## src/rtl/decode_queue.sv

```systemverilog
// Instruction FIFO feeding a registered decode stage with a valid/ready output and a halt latch.
// Optional macro DECODE_ILLEGAL_TRAP_EN: opcodes 13/14 raise out_illegal and latch halt.
module decode_queue #(
    parameter int DEPTH = 4,
    parameter int IDX_W = 4,
    parameter int TAG_W = IDX_W + 1
) (
    input  logic                     clk,
    input  logic                     rst_n,
    input  logic                     flush,
    input  logic                     in_valid,
    output logic                     in_ready,
    input  logic [3*IDX_W+3:0]       in_instr,
    output logic                     out_valid,
    input  logic                     out_ready,
    output logic [2*TAG_W-1:0]       out_readregs,
    output logic [TAG_W-1:0]         out_writereg,
    output logic [7:0]               out_flags,
    output logic [3:0]               out_fuid,
    output logic                     out_halt,
    output logic                     out_illegal,
    output logic                     halted,
    output logic [$clog2(DEPTH):0]   count
);
    localparam int INSTR_W = 3*IDX_W + 4;
    localparam int PTR_W   = $clog2(DEPTH);
    localparam int CNT_W   = $clog2(DEPTH) + 1;

    logic [INSTR_W-1:0] mem [DEPTH];
    logic [PTR_W-1:0]   wr_ptr_reg, rd_ptr_reg;
    logic [CNT_W-1:0]   count_reg;
    logic               out_valid_reg, halted_reg;
    logic [2*TAG_W-1:0] readregs_reg;
    logic [TAG_W-1:0]   writereg_reg;
    logic [7:0]         flags_reg;
    logic [3:0]         fuid_reg;
    logic               push, load;

    logic [INSTR_W-1:0] head;
    logic [3:0]         op;
    logic [IDX_W-1:0]   fa, fb, fc;
    logic [TAG_W-1:0]   tag_a, tag_b, tag_c;
    logic               wa, wc, ra, rb;
    logic [7:0]         dec_flags;
    logic [3:0]         dec_fuid;
    logic [TAG_W-1:0]   dec_writereg;
    logic [2*TAG_W-1:0] dec_readregs;
    logic               dec_latch;

    assign in_ready = (count_reg < CNT_W'(DEPTH)) && !halted_reg && !flush;
    assign push     = in_valid && in_ready;
    // Once halted, the head stays parked in the FIFO until flush.
    assign load     = (count_reg != '0) && !halted_reg && (!out_valid_reg || out_ready) && !flush;

    assign head  = mem[rd_ptr_reg];
    assign op    = head[3:0];
    assign fa    = head[INSTR_W-1 -: IDX_W];
    assign fb    = head[INSTR_W-1-IDX_W -: IDX_W];
    assign fc    = head[4 +: IDX_W];
    assign tag_a = TAG_W'({fa, 1'b1});
    assign tag_b = TAG_W'({fb, 1'b1});
    assign tag_c = TAG_W'({fc, 1'b1});

`ifdef DECODE_ILLEGAL_TRAP_EN
    logic dec_illegal;
    logic illegal_reg;
`endif

    always_comb begin
        wa = 1'b0; wc = 1'b0; ra = 1'b0; rb = 1'b0;
        dec_flags = 8'h00;
        dec_fuid  = 4'd0;
`ifdef DECODE_ILLEGAL_TRAP_EN
        dec_illegal = 1'b0;
`endif
        case (op)
            4'd1:  begin wa = 1'b1; ra = 1'b1; rb = 1'b1; end
            4'd2:  begin wa = 1'b1; dec_flags = 8'h0E; end
            4'd3:  begin wa = 1'b1; dec_flags = 8'h06; end
            4'd4:  begin wc = 1'b1; ra = 1'b1; dec_fuid = 4'd1; end
            4'd5:  begin wc = 1'b1; ra = 1'b1; dec_fuid = 4'd5; end
            4'd6:  begin wc = 1'b1; ra = 1'b1; rb = 1'b1; dec_fuid = 4'd2; end
            4'd7:  begin wc = 1'b1; ra = 1'b1; dec_fuid = 4'd3; end
            4'd8:  begin wc = 1'b1; ra = 1'b1; dec_flags = 8'h02; dec_fuid = 4'd6; end
            4'd9:  begin ra = 1'b1; rb = 1'b1; dec_fuid = 4'd6; end
            4'd10: begin dec_flags = 8'h83; dec_fuid = 4'd1; end
            4'd11: begin wa = 1'b1; dec_flags = 8'h02; dec_fuid = 4'd1; end
            4'd12: begin ra = 1'b1; rb = 1'b1; dec_flags = 8'h01; dec_fuid = 4'd4; end
            4'd13, 4'd14: begin
`ifdef DECODE_ILLEGAL_TRAP_EN
                dec_illegal = 1'b1;
`else
                dec_flags = 8'h80;
`endif
                dec_fuid = 4'd1;
            end
            4'd15: begin dec_flags = 8'h10; dec_fuid = 4'd1; end
            default: ;
        endcase
    end

    assign dec_writereg = wa ? tag_a : (wc ? tag_c : '0);
    assign dec_readregs = {(rb ? tag_b : TAG_W'(0)), (ra ? tag_a : TAG_W'(0))};
`ifdef DECODE_ILLEGAL_TRAP_EN
    assign dec_latch = dec_flags[4] || dec_illegal;
`else
    assign dec_latch = dec_flags[4];
`endif

    // Storage carries no reset so it can map onto plain RAM.
    always_ff @(posedge clk) begin
        if (push)
            mem[wr_ptr_reg] <= in_instr;
    end

    always_ff @(posedge clk or negedge rst_n) begin
        if (!rst_n) begin
            wr_ptr_reg    <= '0;
            rd_ptr_reg    <= '0;
            count_reg     <= '0;
            out_valid_reg <= 1'b0;
            halted_reg    <= 1'b0;
            readregs_reg  <= '0;
            writereg_reg  <= '0;
            flags_reg     <= '0;
            fuid_reg      <= '0;
        end else if (flush) begin
            wr_ptr_reg    <= '0;
            rd_ptr_reg    <= '0;
            count_reg     <= '0;
            out_valid_reg <= 1'b0;
            halted_reg    <= 1'b0;
            readregs_reg  <= '0;
            writereg_reg  <= '0;
            flags_reg     <= '0;
            fuid_reg      <= '0;
        end else begin
            if (push)
                wr_ptr_reg <= wr_ptr_reg + PTR_W'(1);
            if (load)
                rd_ptr_reg <= rd_ptr_reg + PTR_W'(1);
            if (push && !load)
                count_reg <= count_reg + CNT_W'(1);
            else if (!push && load)
                count_reg <= count_reg - CNT_W'(1);
            if (load) begin
                out_valid_reg <= 1'b1;
                readregs_reg  <= dec_readregs;
                writereg_reg  <= dec_writereg;
                flags_reg     <= dec_flags;
                fuid_reg      <= dec_fuid;
                if (dec_latch)
                    halted_reg <= 1'b1;
            end else if (out_ready) begin
                out_valid_reg <= 1'b0;
            end
        end
    end

`ifdef DECODE_ILLEGAL_TRAP_EN
    always_ff @(posedge clk or negedge rst_n) begin
        if (!rst_n)
            illegal_reg <= 1'b0;
        else if (flush)
            illegal_reg <= 1'b0;
        else if (load)
            illegal_reg <= dec_illegal;
    end
    assign out_illegal = illegal_reg;
`else
    assign out_illegal = 1'b0;
`endif

    assign out_valid    = out_valid_reg;
    assign out_readregs = readregs_reg;
    assign out_writereg = writereg_reg;
    assign out_flags    = flags_reg;
    assign out_fuid     = fuid_reg;
    assign out_halt     = flags_reg[4];
    assign halted       = halted_reg;
    assign count        = count_reg;
endmodule

```

## config.mk

```make
export PLATFORM = asap7
export DESIGN_NAME = decode_queue
export DESIGN_NICKNAME = d
export VERILOG_FILES = /design/src/rtl/decode_queue.sv
export SDC_FILE = /design/constraint.sdc
export NUM_CORES = 1
export LEC_CHECK = 0
export ABC_AREA = 0
export BUFFER_PORTS_ARGS = -buffer_cell BUFx4_ASAP7_75t_R
export CORE_MARGIN = 2
export CORE_UTILIZATION = 54
export CORNER = WC
export DETAILED_ROUTE_END_ITERATION = 10
export GPL_ROUTABILITY_DRIVEN = 0
export PLACE_DENSITY = 0.78
export REMOVE_ABC_BUFFERS = 1
export SLEW_MARGIN = 20
export SYNTH_ARGS = -nofsm -noshare
export SYNTH_HDL_FRONTEND = slang
export SYNTH_SLANG_ARGS = --single-unit
```

## constraint.sdc

```tcl
# times in ps, capacitances in fF
create_clock -name clk -period 1450 [get_ports clk]
set_clock_uncertainty 15 [all_clocks]
set_input_delay 290 -clock clk [delete_from_list [all_inputs] [get_ports clk]]
set_output_delay 290 -clock clk [all_outputs]
set_load 10 [all_outputs]
```

# Yosys cells after proc, flatten, opt, wreduce, memory -nomap -nowiden
# Memory sizes are Yosys's and may differ from the RTL's.
# Cells that the tools add are included.
# classes
reduce_logical	29
muxes	33
order_cmp	1
n_addsub	4
eq_ne	15
# ops
cell	n
case mux 8 bit (7 select lines)	1
equality test 4 bit (second input constant)	8
two-way mux 5 bit	6
two-way mux 10 bit	2
case mux 3 bit (6 select lines)	1
equality test 4 x 3 -> 1 bit (second input constant)	4
two-way mux 8 bit	2
two-way mux 1 bit	12
two-way mux 3 bit	3
nonzero test 3 bit	3
equality test 4 x 2 -> 1 bit (second input constant)	2
logical AND 1 bit	8
two-way mux 2 bit	4
two-way mux 4 bit	2
OR reduction 4 bit	2
OR reduction 8 bit	1
nonzero test 2 bit	3
OR reduction 2 bit	3
OR reduction 6 bit	1
zero test 1 bit	5
OR reduction 5 bit	1
adder 2 x 1 -> 2 bit (second input constant)	2
equality test 4 x 1 -> 1 bit (second input constant)	1
adder 3 x 1 -> 3 bit (second input constant)	1
other kinds (4)	4
# word_totals
output_inout_bits	35
in_bits	21
mem_bits_rw	64
word_cells	92
regBits	36
memories	1
# memory_table
memory	depth	word_bits	read_ports	rd_ports_with_merged_regs	write_ports	line	rtl
mem	4	16	1	0	1	29	logic [INSTR_W-1:0] mem [DEPTH];

# Depth between registers and ports, before layout
# Gate-level depths: netlist of the first run.
# depth
ltp_word	9
mapped_depth	9
depth_no_buf	6

# Worst setup path after synthesis of the first run
# OpenSTA, ideal clock, no wires.
# synth_path
path_kind	in2out
from	in flush
to	out in_ready
path_slack_ps	676.7
t_required_ps	1145.0
cell_stages	3
n_path_buf	1
arrival_time_ps	468.3
path_cell_list	INVx1 -> BUFx2 -> AND3x1
# synth_between
elab_chain_cells	2
# synth_rtl
item	line	rtl
from (decl)	10	input logic flush,
zero test 1 bit	50	assign in_ready = (count_reg < CNT_W'(DEPTH)) && !halted_reg && !flush;
logical AND 1 bit	50	
to (decl)	12	output logic in_ready,
# Every way passes these cells.

# Worst setup path in the final report of the first run
# Ends and elaborated chain as after synthesis.

==> run_summary.xml, run 1 <==
<?xml version="1.0" encoding="UTF-8"?>
<metrics>
  <group name="timing">
    <metric name="final.min_clock_period" unit="ps">826</metric>
    <metric name="fin_tns_setup" unit="ps">0</metric>
    <metric name="final_critical_path_share_of_the_clock_period" unit="">0.570</metric>
    <metric name="setup_viol" unit="">0</metric>
    <metric name="maxSlewViolCount" unit="">0</metric>
    <metric name="final_hold_viol_count" unit="">0</metric>
    <metric name="timing.slew.headroom" unit="">0.227</metric>
    <metric name="worst_pin_slew" unit="ps">247</metric>
    <metric name="worst_slack" unit="ps">624</metric>
    <metric name="rsz0062_at_grt" unit="">no</metric>
    <metric name="timing.fmax" unit="MHz">1210</metric>
  </group>
  <group name="detailed_routing">
    <metric name="final_antenna_net_count" unit="">0</metric>
    <metric name="drtIter0Drc" unit="">122</metric>
    <metric name="vias_per_cell" unit="">6.84</metric>
    <metric name="totalWireLength" unit="um">1190</metric>
    <metric name="drc" unit="">0</metric>
    <metric name="routed-via-count" unit="">4466</metric>
    <metric name="wl_m3" unit="um">558</metric>
    <metric name="routed_m2_length" unit="um">473</metric>
    <metric name="drt-pass1-iter-count" unit="">4</metric>
    <metric name="wl_m4" unit="um">120</metric>
    <metric name="drt-wirelength-per-cell" unit="um">1.82</metric>
  </group>
  <group name="worst_setup_path">
    <metric name="ff2ff_path_depth" unit="">7</metric>
    <metric name="startpoint_type" unit="">primary input</metric>
    <metric name="crit_start" unit="">flush</metric>
    <metric name="cp.arrival" unit="ps">521</metric>
    <metric name="critical_path.max_fanout" unit="">16</metric>
    <metric name="rr_startpoint" unit="">rd_ptr_reg[1]</metric>
    <metric name="setup.worst_path.class" unit="">primary input to output port</metric>
    <metric name="worst-endpoint-required" unit="ps">1145</metric>
    <metric name="worst_setup_path_end_kind" unit="">output port</metric>
  </group>
  <group name="placed_design">
    <metric name="dp_hpwl" unit="um">823</metric>
    <metric name="port_buffers" unit="">51</metric>
    <metric name="dp_cells" unit="">637</metric>
    <metric name="dp_worst_setup_slack" unit="ps">622</metric>
  </group>
  <group name="clock_network">
    <metric name="tritoncts_clock_tree" unit="">done</metric>
    <metric name="clock_sink_count" unit="">97</metric>
    <metric name="postCtsSetupRepairBufs" unit="">0</metric>
    <metric name="clockRootBuffer" unit="">BUFx4_ASAP7_75t_R</metric>
    <metric name="h-tree-depth" unit="">3</metric>
    <metric name="worst_skew_pair.late_latency" unit="ps">95</metric>
    <metric name="cts_buffers" unit="">9</metric>
    <metric name="cts_hold_bufs" unit="">0</metric>
    <metric name="clockBufferDepth" unit="">2</metric>
    <metric name="worst_setup_hold_path_clk_slew" unit="ps">42</metric>
    <metric name="post_cts.resized_instances" unit="">0</metric>
  </group>
  <group name="layout">
    <metric name="flip_flop_count_of_the_largest_register_after_layout" unit="">64</metric>
    <metric name="max_flop_register" unit="">mem</metric>
    <metric name="most_common_cell_after_layout_fill_and_taps_aside" unit="">AO21x1_ASAP7_75t_R</metric>
    <metric name="fillCellCount" unit="">653</metric>
    <metric name="flow.area_growth_from_synthesis" unit="%">11.2</metric>
    <metric name="multiInputGateArea" unit="um^2">30.0</metric>
    <metric name="area.sequential" unit="um^2">31.2</metric>
    <metric name="fraction_of_layout_cells_with_a_size_suffix_above_1" unit="">0.239</metric>
    <metric name="most-common-layout-cells" unit="">AO21x1_ASAP7_75t_R (90), NOR2x1_ASAP7_75t_R (71), DFFHQNx1_ASAP7_75t_R (64)</metric>
    <metric name="fin_cells" unit="">653</metric>
    <metric name="num_antenna_cells" unit="">0</metric>
    <metric name="fin_nets" unit="">589</metric>
  </group>
  <group name="die">
    <metric name="initial_core_util" unit="">0.565</metric>
    <metric name="fp.dieArea" unit="um^2">231</metric>
    <metric name="design.portCount" unit="">56</metric>
    <metric name="num_rows" unit="">40</metric>
    <metric name="die_h" unit="um">15.2</metric>
    <metric name="die_w" unit="um">15.2</metric>
    <metric name="core_area" unit="um^2">120</metric>
  </group>
  <group name="synthesis">
    <metric name="synthesis.area" unit="um^2">67.9</metric>
    <metric name="ys_seq_elements" unit="">97</metric>
    <metric name="yosysWarningCount" unit="">1</metric>
    <metric name="synth_area_per_cell" unit="um^2">0.132</metric>
    <metric name="synthesis.instances" unit="">514</metric>
    <metric name="post_synth_num_cell_types" unit="">33</metric>
    <metric name="synth_seq_area_share" unit="">0.459</metric>
  </group>
  <group name="worst_hold_path">
    <metric name="worst_hold_path.num_cells" unit="">1</metric>
    <metric name="hold_path.class" unit="">register to register</metric>
    <metric name="worst_hold_path_startpoint" unit="">out_writereg[0]</metric>
  </group>
  <group name="pwr">
    <metric name="ir_drop_worst_case_vdd" unit="mV">2.06</metric>
    <metric name="p_total" unit="W">0.000283</metric>
    <metric name="clock_power_share" unit="">0.152</metric>
    <metric name="p_comb_frac" unit="">0.476</metric>
    <metric name="power.density" unit="nW/um^2">3750</metric>
    <metric name="seq_power_share" unit="">0.372</metric>
    <metric name="power_switching" unit="W">0.000108</metric>
    <metric name="intPower" unit="W">0.000174</metric>
    <metric name="netSwitchingFraction" unit="">0.380</metric>
    <metric name="power_leakage" unit="nW">862</metric>
  </group>
  <group name="run_status">
    <metric name="run_status" unit="">finished clean</metric>
  </group>
  <group name="flow_run">
    <metric name="max_cap_viol_count" unit="">0</metric>
  </group>
  <group name="global_routing">
    <metric name="first_global_vias" unit="">3912</metric>
    <metric name="grt_pass1_wl" unit="um">1910</metric>
    <metric name="gr-usage-all-layers" unit="">0.0626</metric>
    <metric name="gr-total-overflow" unit="">0</metric>
    <metric name="grt_start_max_net_pins" unit="">54</metric>
  </group>
</metrics>
==> cells by family after synthesis <==
logic type / share of synthesized area
buf+inv: 0.0967
flops: 0.459
compound gates: 0.230
fa+ha+maj: 0.00193
simple gates: 0.194
other cells: 0.00129
xor+xnor: 0.0168
==> critical path: stages <==
cell and delay [ps]:
BUFx4_ASAP7_75t_R 42, INVx1_ASAP7_75t_R 78, AND3x1_ASAP7_75t_R 55, BUFx4_ASAP7_75t_R 53
==> synthesized netlist by cell type (all sizes together) <==
cell,count,area (um^2)
AOI21,1,0.117
INV,54,2.38
XNOR2,6,0.977
OR4,3,0.306
AOI22,2,0.292
OA21,6,0.612
AO21,90,7.87
DFFASRHQN,33,12.5
TIEHI,1,0.0437
AND4,3,0.306
AND2,11,0.962
OR3,6,0.525
XOR2,1,0.160
NAND2,23,2.01
OR2,16,1.40
OR5,1,0.117
AND3,15,1.31
AO33,1,0.146
TIELO,1,0.0437
DFFHQN,64,18.7
BUF,49,4.18
AO32,13,1.52
NOR2,71,6.21
OA211,22,2.57
AO221,4,0.583
MAJ,1,0.131
AO22,3,0.394
OAI21,13,1.52
==> power by group through the flow <==
stage          logic (W)  registers [W]  clock network (W)
2_1_floorplan   0.000108       0.000110                  0
3_3_place_gp    0.000133       0.000107                  0
3_5_place_dp    0.000135       0.000108                  0
5_1_grt         0.000141       0.000106          0.0000453
4_1_cts         0.000135       0.000105          0.0000434
6_report        0.000135       0.000105          0.0000430
==> metal layers <==
metal / GRT usage / vias up / share of wire
M1: - / 1767 / -
M2: 0.149 / 2420 / 0.40
M3: 0.117 / 244 / 0.47
M4: 0.0193 / 35 / 0.10
M5: 0.0212 / 0 / 0.030
M6: 0 / 0 / 0
M7: 0 / - / 0
==> stage by stage <==
stage	utilization	hold WS [ps]	instance area, um^2
global placement	0.609	68.2	73.2
global route	0.628	72.3	75.5
floorplan	-	64.7	65.2
CTS	0.628	70.8	75.5
finish	0.628	69.4	75.5
detailed placement	0.609	71.7	73.2
==> area by class of cell <==
class | instances | share of cell area
Sequential cell | 97 | 0.413
Multi-Input combinational cell | 312 | 0.398
Timing Repair Buffer | 57 | 0.0750
Inverter | 54 | 0.0315
Tap cell | 80 | 0.0309
Clock buffer | 14 | 0.0276
Tie cell | 37 | 0.0214
Clock inverter | 2 | 0.00232
==> final timing paths <==
kind,to,slack (ps)
worst min register to register,out_writereg[0],69
min in group asynchronous,count[2],190
worst min-delay path,out_writereg[0],69
worst max-delay path,in_ready,624
max in group asynchronous,out_readregs[9],1183
worst max register to register,out_writereg[1],831
Power figures use the tool's default switching activity.
==> run 2, diff against run 1 <==
Settings changed: CORE_UTILIZATION 54 to 53, PLACE_DENSITY 0.78 to 0.8.
Clock period 1450 ps to 700 ps, I/O delays scaled along.
==> run 2 against run 1 <==
Net effect:
- total power grew 100%
- first-iteration DRC count grew 9.0%
- clock power grew 54%
- final cell count grew 1.1%
- sequential share of layout area grew 0.096 points
==> run_summary.xml, run 2 (synthesis gave the netlist of run 1 again) <==
<?xml version="1.0" encoding="UTF-8"?>
<metrics>
  <group name="clock_network">
    <metric name="clockRootBuffer" unit="">BUFx4_ASAP7_75t_R</metric>
    <metric name="post_cts.resized_instances" unit="">0</metric>
    <metric name="clockBufferDepth" unit="">2</metric>
    <metric name="cts_buffers" unit="">9</metric>
    <metric name="tritoncts_clock_tree" unit="">done</metric>
    <metric name="postCtsSetupRepairBufs" unit="">0</metric>
    <metric name="clock_sink_count" unit="">97</metric>
    <metric name="cts_hold_bufs" unit="">0</metric>
    <metric name="worst_setup_hold_path_clk_slew" unit="ps">42</metric>
    <metric name="worst_skew_pair.late_latency" unit="ps">97</metric>
    <metric name="h-tree-depth" unit="">3</metric>
  </group>
  <group name="layout">
    <metric name="fin_cells" unit="">660</metric>
    <metric name="flip_flop_count_of_the_largest_register_after_layout" unit="">64</metric>
    <metric name="fraction_of_layout_cells_with_a_size_suffix_above_1" unit="">0.246</metric>
    <metric name="most-common-layout-cells" unit="">AO21x1_ASAP7_75t_R (90), NOR2x1_ASAP7_75t_R (71), DFFHQNx1_ASAP7_75t_R (64)</metric>
    <metric name="flow.area_growth_from_synthesis" unit="%">10.9</metric>
    <metric name="max_flop_register" unit="">mem</metric>
    <metric name="most_common_cell_after_layout_fill_and_taps_aside" unit="">AO21x1_ASAP7_75t_R</metric>
    <metric name="fin_nets" unit="">594</metric>
    <metric name="final_core_utilization" unit="">0.605</metric>
    <metric name="num_antenna_cells" unit="">0</metric>
  </group>
  <group name="die">
    <metric name="num_rows" unit="">41</metric>
    <metric name="die_w" unit="um">15.3</metric>
    <metric name="fp.dieArea" unit="um^2">235</metric>
    <metric name="die_h" unit="um">15.3</metric>
    <metric name="design.portCount" unit="">56</metric>
    <metric name="initial_core_util" unit="">0.546</metric>
    <metric name="core_area" unit="um^2">124</metric>
  </group>
  <group name="worst_hold_path">
    <metric name="hold_path.class" unit="">primary input to async pin</metric>
  </group>
  <group name="timing">
    <metric name="final_hold_viol_count" unit="">0</metric>
    <metric name="timing.slew.headroom" unit="">0.478</metric>
    <metric name="hold_ws" unit="ps">41.8</metric>
    <metric name="fin_tns_setup" unit="ps">0</metric>
    <metric name="maxSlewViolCount" unit="">0</metric>
    <metric name="final.min_clock_period" unit="ps">544</metric>
    <metric name="final_critical_path_share_of_the_clock_period" unit="">0.778</metric>
    <metric name="rsz0062_at_grt" unit="">no</metric>
    <metric name="worst_pin_slew" unit="ps">167</metric>
    <metric name="timing.fmax" unit="MHz">1840</metric>
    <metric name="setup_viol" unit="">0</metric>
  </group>
  <group name="detailed_routing">
    <metric name="drt-pass1-iter-count" unit="">5</metric>
    <metric name="vias_per_cell" unit="">6.69</metric>
    <metric name="wl_m3" unit="um">592</metric>
    <metric name="drtIter0Drc" unit="">133</metric>
    <metric name="final_antenna_net_count" unit="">0</metric>
    <metric name="wl_m4" unit="um">126</metric>
    <metric name="routed_m2_length" unit="um">478</metric>
    <metric name="totalWireLength" unit="um">1250</metric>
    <metric name="drc" unit="">0</metric>
    <metric name="drt-wirelength-per-cell" unit="um">1.89</metric>
    <metric name="routed-via-count" unit="">4415</metric>
  </group>
  <group name="global_routing">
    <metric name="gr-usage-all-layers" unit="">0.0655</metric>
    <metric name="grt_pass1_wl" unit="um">1990</metric>
    <metric name="grt_start_max_net_pins" unit="">34</metric>
    <metric name="first_global_vias" unit="">4101</metric>
    <metric name="gr-total-overflow" unit="">0</metric>
  </group>
  <group name="placed_design">
    <metric name="dp_hpwl" unit="um">900</metric>
    <metric name="dp_cells" unit="">642</metric>
    <metric name="port_buffers" unit="">51</metric>
  </group>
  <group name="pwr">
    <metric name="ir_drop_worst_case_vdd" unit="mV">4.18</metric>
    <metric name="power_leakage" unit="nW">858</metric>
    <metric name="power.density" unit="nW/um^2">7520</metric>
  </group>
  <group name="flow_run">
    <metric name="max_cap_viol_count" unit="">0</metric>
  </group>
  <group name="worst_setup_path">
    <metric name="ff2ff_path_depth" unit="">7</metric>
    <metric name="setup.worst_path.class" unit="">register to register</metric>
    <metric name="worst_setup_path_end_kind" unit="">register</metric>
    <metric name="cp.arrival" unit="ps">599</metric>
    <metric name="worst-endpoint-required" unit="ps">755</metric>
    <metric name="critical_path.max_fanout" unit="">12</metric>
    <metric name="startpoint_type" unit="">register</metric>
  </group>
  <group name="run_status">
    <metric name="run_status" unit="">finished clean</metric>
  </group>
</metrics>
[run 2: changes by cell type in the layout (fill, tap and decap cells not counted), sizes merged]
cell,before,now
INV,56,57
BUF,71,75
[run 2: worst paths after layout]
kind / start / endpoint / slack, ps
max in group asynchronous: rst_n / out_readregs[7] / 590
min in group clk: flush / halted / 52
worst min register to register: out_writereg[0] / out_writereg[0] / 72
worst max-delay path: rd_ptr_reg[0] / out_writereg[2] / 156
worst min-delay path: rst_n / count[2] / 42
worst max register to register: rd_ptr_reg[0] / out_writereg[2] / 156
[run 2: layer usage]
| metal | vias to the layer above | GRT usage | part of all wire |
|---|---|---|---|
| M6 | 0 | 0 | 0 |
| M4 | 50 | 0.0194 | 0.10 |
| M5 | 0 | 0.0257 | 0.039 |
| M1 | 1775 | - | - |
| M7 | - | 0 | 0 |
| M2 | 2326 | 0.149 | 0.38 |
| M3 | 264 | 0.127 | 0.47 |
[run 2: critical path: stages (launching register included)]
cell	delay, ps
DFFASRHQNx1_ASAP7_75t_R	143
BUFx3_ASAP7_75t_R	62
NAND2x1_ASAP7_75t_R	16
OA211x2_ASAP7_75t_R	57
NOR2x1_ASAP7_75t_R	68
AND4x1_ASAP7_75t_R	62
AO32x1_ASAP7_75t_R	47
AO221x1_ASAP7_75t_R	43
[run 2: cell type report]
cell class              count  area, um^2
flip-flops and latches     97        31.2
inverters                  54        2.38
tie cells                  37        1.62
multi-input cells         312        30.0
clock inverters             3       0.219
clock buffers              13        1.27
repair buffers             62        6.20
well taps                  82        2.39
fillers                   661        49.1
[run 2: through the flow]
stage	total power, W	instance area (um^2)	worst slack, ps
final	0.000566	75.3	156
after global placement	0.000498	73.6	125
after CTS	0.000566	75.0	111
after detailed placement	0.000503	73.6	118
after floorplan	0.000452	65.2	23.8
after global routing	0.000587	75.3	144
[run 2: where the power goes]
group,leakage (nW),internal [W],switching [W],total (W)
clock,23.2,0.0000253,0.0000410,0.0000663
combinational,569,0.000127,0.000153,0.000280
sequential,266,0.000190,0.0000296,0.000220
==> run 3, diff against run 2 <==
Settings changed: ABC_AREA 0 to 1, PLACE_DENSITY 0.8 to 0.79.
Clock period 700 ps to 450 ps, I/O delays scaled along.
==> run 3 against run 2 <==
Net effect:
- the run now ends with negative setup slack unresolved
- cell area is 10% higher
- global-route usage is 0.56 points higher
- via count is 6.7% higher
- register-to-register slack worse by 170 ps
==> run_summary.xml, run 3 <==
<?xml version="1.0" encoding="UTF-8"?>
<metrics>
  <group name="synthesis">
    <metric name="yosysMostFrequentCell" unit="">AO21x1_ASAP7_75t_R</metric>
    <metric name="yosysWarningCount" unit="">1</metric>
    <metric name="postSynth.asyncResetShare" unit="">0.340</metric>
    <metric name="synth_area_per_cell" unit="um^2">0.134</metric>
    <metric name="synthesis.instances" unit="">519</metric>
    <metric name="synth_top_cells_by_area" unit="">DFFHQNx1_ASAP7_75t_R (27%), DFFASRHQNx1_ASAP7_75t_R (18%), AO21x1_ASAP7_75t_R (14%)</metric>
    <metric name="synth_seq_area_share" unit="">0.447</metric>
    <metric name="yosys_most_used_dff" unit="">DFFHQNx1_ASAP7_75t_R</metric>
    <metric name="post_synth_num_cell_types" unit="">33</metric>
    <metric name="synth_largest_type_area_fraction" unit="">0.267</metric>
    <metric name="synthDominantAreaCellType" unit="">DFFHQNx1_ASAP7_75t_R</metric>
    <metric name="ys_seq_elements" unit="">97</metric>
    <metric name="synth.cells.most_frequent" unit="">AO21x1_ASAP7_75t_R (111), NOR2x1_ASAP7_75t_R (95), DFFHQNx1_ASAP7_75t_R (64), INVx1_ASAP7_75t_R (38), OAI21x1_ASAP7_75t_R (34)</metric>
    <metric name="synthesis.area" unit="um^2">69.8</metric>
  </group>
  <group name="flow_run">
    <metric name="max_cap_viol_count" unit="">0</metric>
  </group>
  <group name="detailed_routing">
    <metric name="drc" unit="">0</metric>
    <metric name="drtIter0Drc" unit="">128</metric>
    <metric name="routed-via-count" unit="">4713</metric>
    <metric name="vias_per_cell" unit="">6.50</metric>
    <metric name="drt-pass1-iter-count" unit="">4</metric>
    <metric name="drt-wirelength-per-cell" unit="um">1.89</metric>
    <metric name="totalWireLength" unit="um">1370</metric>
    <metric name="final_antenna_net_count" unit="">0</metric>
  </group>
  <group name="pwr">
    <metric name="seq_power_share" unit="">0.341</metric>
    <metric name="power_leakage" unit="nW">990</metric>
    <metric name="power.density" unit="nW/um^2">13400</metric>
    <metric name="clock_power_share" unit="">0.092</metric>
    <metric name="intPower" unit="W">0.000639</metric>
    <metric name="ir_drop_worst_case_vdd" unit="mV">3.68</metric>
    <metric name="netSwitchingFraction" unit="">0.423</metric>
    <metric name="p_comb_frac" unit="">0.568</metric>
    <metric name="power_switching" unit="W">0.000469</metric>
  </group>
  <group name="timing">
    <metric name="final_hold_viol_count" unit="">0</metric>
    <metric name="final.min_clock_period" unit="ps">460</metric>
    <metric name="hold_ws" unit="ps">17.8</metric>
    <metric name="worst_slack" unit="ps">-9.54</metric>
    <metric name="timing.slew.headroom" unit="">0.499</metric>
    <metric name="worst_pin_slew" unit="ps">160</metric>
    <metric name="setup_viol" unit="">14</metric>
    <metric name="maxSlewViolCount" unit="">0</metric>
    <metric name="timing.fmax" unit="MHz">2180</metric>
    <metric name="final_critical_path_share_of_the_clock_period" unit="">1.02</metric>
    <metric name="rsz0062_at_grt" unit="">yes</metric>
  </group>
  <group name="global_routing">
    <metric name="gr-usage-all-layers" unit="">0.0711</metric>
    <metric name="grt_pass1_wl" unit="um">2250</metric>
    <metric name="grt_start_max_net_pins" unit="">34</metric>
    <metric name="gr-total-overflow" unit="">0</metric>
    <metric name="first_global_vias" unit="">4547</metric>
  </group>
  <group name="layout">
    <metric name="num_antenna_cells" unit="">0</metric>
    <metric name="max_flop_register" unit="">mem</metric>
    <metric name="most_common_cell_after_layout_fill_and_taps_aside" unit="">AO21x1_ASAP7_75t_R</metric>
    <metric name="flow.area_growth_from_synthesis" unit="%">18.9</metric>
    <metric name="fillCellCount" unit="">655</metric>
    <metric name="fin_nets" unit="">659</metric>
    <metric name="multiInputGateArea" unit="um^2">33.8</metric>
    <metric name="most-common-layout-cells" unit="">AO21x1_ASAP7_75t_R (111), NOR2x1_ASAP7_75t_R (90), DFFHQNx1_ASAP7_75t_R (64)</metric>
    <metric name="fraction_of_layout_cells_with_a_size_suffix_above_1" unit="">0.277</metric>
    <metric name="flip_flop_count_of_the_largest_register_after_layout" unit="">64</metric>
    <metric name="fin_cells" unit="">725</metric>
    <metric name="area.sequential" unit="um^2">31.2</metric>
  </group>
  <group name="worst_setup_path">
    <metric name="ff2ff_path_depth" unit="">9</metric>
    <metric name="r2r_slack" unit="ps">-10</metric>
    <metric name="startpoint_type" unit="">register</metric>
    <metric name="cp.arrival" unit="ps">509</metric>
    <metric name="setup.worst_path.class" unit="">register to register</metric>
    <metric name="critical_path.max_fanout" unit="">9</metric>
    <metric name="rr_endpoint" unit="">out_writereg[4]</metric>
    <metric name="rr_startpoint" unit="">rd_ptr_reg[0]</metric>
    <metric name="worst_setup_path_end_kind" unit="">register</metric>
    <metric name="worst-endpoint-required" unit="ps">500</metric>
  </group>
  <group name="placed_design">
    <metric name="dp_hpwl" unit="um">1020</metric>
    <metric name="dp_cells" unit="">695</metric>
    <metric name="port_buffers" unit="">51</metric>
    <metric name="dp_worst_setup_slack" unit="ps">-14.1</metric>
  </group>
  <group name="die">
    <metric name="initial_core_util" unit="">0.553</metric>
    <metric name="fp.dieArea" unit="um^2">239</metric>
    <metric name="design.portCount" unit="">56</metric>
    <metric name="die_h" unit="um">15.5</metric>
    <metric name="die_w" unit="um">15.5</metric>
    <metric name="num_rows" unit="">41</metric>
    <metric name="core_area" unit="um^2">126</metric>
  </group>
  <group name="clock_network">
    <metric name="clockRootBuffer" unit="">BUFx4_ASAP7_75t_R</metric>
    <metric name="cts_buffers" unit="">9</metric>
    <metric name="worst_setup_hold_path_clk_slew" unit="ps">42</metric>
    <metric name="clock_sink_count" unit="">97</metric>
    <metric name="tritoncts_clock_tree" unit="">done</metric>
    <metric name="clockBufferDepth" unit="">2</metric>
    <metric name="worst_skew_pair.late_latency" unit="ps">96</metric>
    <metric name="h-tree-depth" unit="">3</metric>
  </group>
  <group name="run_status">
    <metric name="run_status" unit="">finished, violations left</metric>
    <metric name="violations" unit="">negative setup slack</metric>
  </group>
  <group name="worst_hold_path">
    <metric name="hold_path.class" unit="">primary input to async pin</metric>
  </group>
</metrics>
run 3: cell types whose count changed in the layout (fill, tap and decap cells not counted), sizes merged, moves of 8 or more:
cell	previous run	this run
AND3	15	7
OA211	22	0
INV	57	48
OAI21	13	34
OAI22	0	9
BUF	75	117
AO21	90	111
OR2	16	0
NOR2	71	102
AO32	13	0
AND2	11	19
run 3: critical path, stage by stage, from the launching register on:
cell and delay, ps:
DFFASRHQNx1_ASAP7_75t_R 105, BUFx6f_ASAP7_75t_R 50, BUFx6f_ASAP7_75t_R 33, OAI21x1_ASAP7_75t_R 26, OAI22x1_ASAP7_75t_R 49, NOR2x1_ASAP7_75t_R 42, INVx1_ASAP7_75t_R 29, OAI21x1_ASAP7_75t_R 24
OAI21x1_ASAP7_75t_R 29, OAI21x1_ASAP7_75t_R 26
run 3: worst max-delay path by stage:
stage / start / end / slack [ps] / cells past startpoint
final: rd_ptr_reg[0] / out_writereg[4] / -10 / 9
after global routing: rd_ptr_reg[0] / out_writereg[4] / -25 / 9
after CTS: rd_ptr_reg[0] / out_readregs[5] / -5 / 10
after detailed placement: rd_ptr_reg[0] / out_writereg[4] / -14 / 10
after global placement: rd_ptr_reg[0] / out_writereg[3] / -5 / 9
after floorplan: rd_ptr_reg[0] / out_readregs[0] / -198 / 9
run 3: layout make-up:
class,instances,area share
Multi-Input combinational cell,344,0.408
Sequential cell,97,0.376
Timing Repair Buffer,104,0.123
Tap cell,82,0.0288
Inverter,44,0.0267
Tie cell,37,0.0195
Clock buffer,13,0.0151
Clock inverter,3,0.00264
Timing Repair inverter,1,0.00105
run 3: kinds of logic (layout without fill, tap and decap cells):
logic type / Yosys count / count (layout) / synth area share
other cells: 2 / 37 / 0.00125
buf+inv: 76 / 165 / 0.0725
xor+xnor: 3 / 3 / 0.00689
simple gates: 168 / 168 / 0.226
flops: 97 / 97 / 0.447
compound gates: 173 / 173 / 0.247
run 3: per-stage QoR:
stage                      util  area (um^2)  power [W]  setup TNS [ps]
final                     0.658         83.0    0.00111           -46.4
after global routing      0.658         83.0    0.00115            -326
after CTS                 0.654         82.4    0.00110           -33.9
after detailed placement  0.632         79.8   0.000981            -115
after global placement    0.632         79.8   0.000971           -16.8
after floorplan               -         68.5   0.000852          -10722
run 3: power groups by stage:
stage	combinational [W]	sequential (W)	clock, W
2_1_floorplan	0.000465	0.000387	0
3_3_place_gp	0.000587	0.000384	0
3_5_place_dp	0.000596	0.000385	0
4_1_cts	0.000622	0.000377	0.000103
5_1_grt	0.000659	0.000383	0.000110
6_report	0.000630	0.000378	0.000101
run 3: per-layer routing:
metal	vias to the layer above	GRT usage	wire (um)
M1	1889	-	-
M2	2569	0.163	532
M3	220	0.139	666
M4	35	0.0176	120
M5	0	0.0272	48
M6	0	0	0
M7	-	0	0
run 3: timing repair:
action | 4_1_cts | 5_1_grt
hold buffers | 1 | 0
setup buffers | 11 | 1
resized for setup | 4 | 11
endpoints found under the setup margin | 18 | 26
cloned | 0 | 1
hold endpoints to repair | 33 | 0
pin swaps | 13 | 7
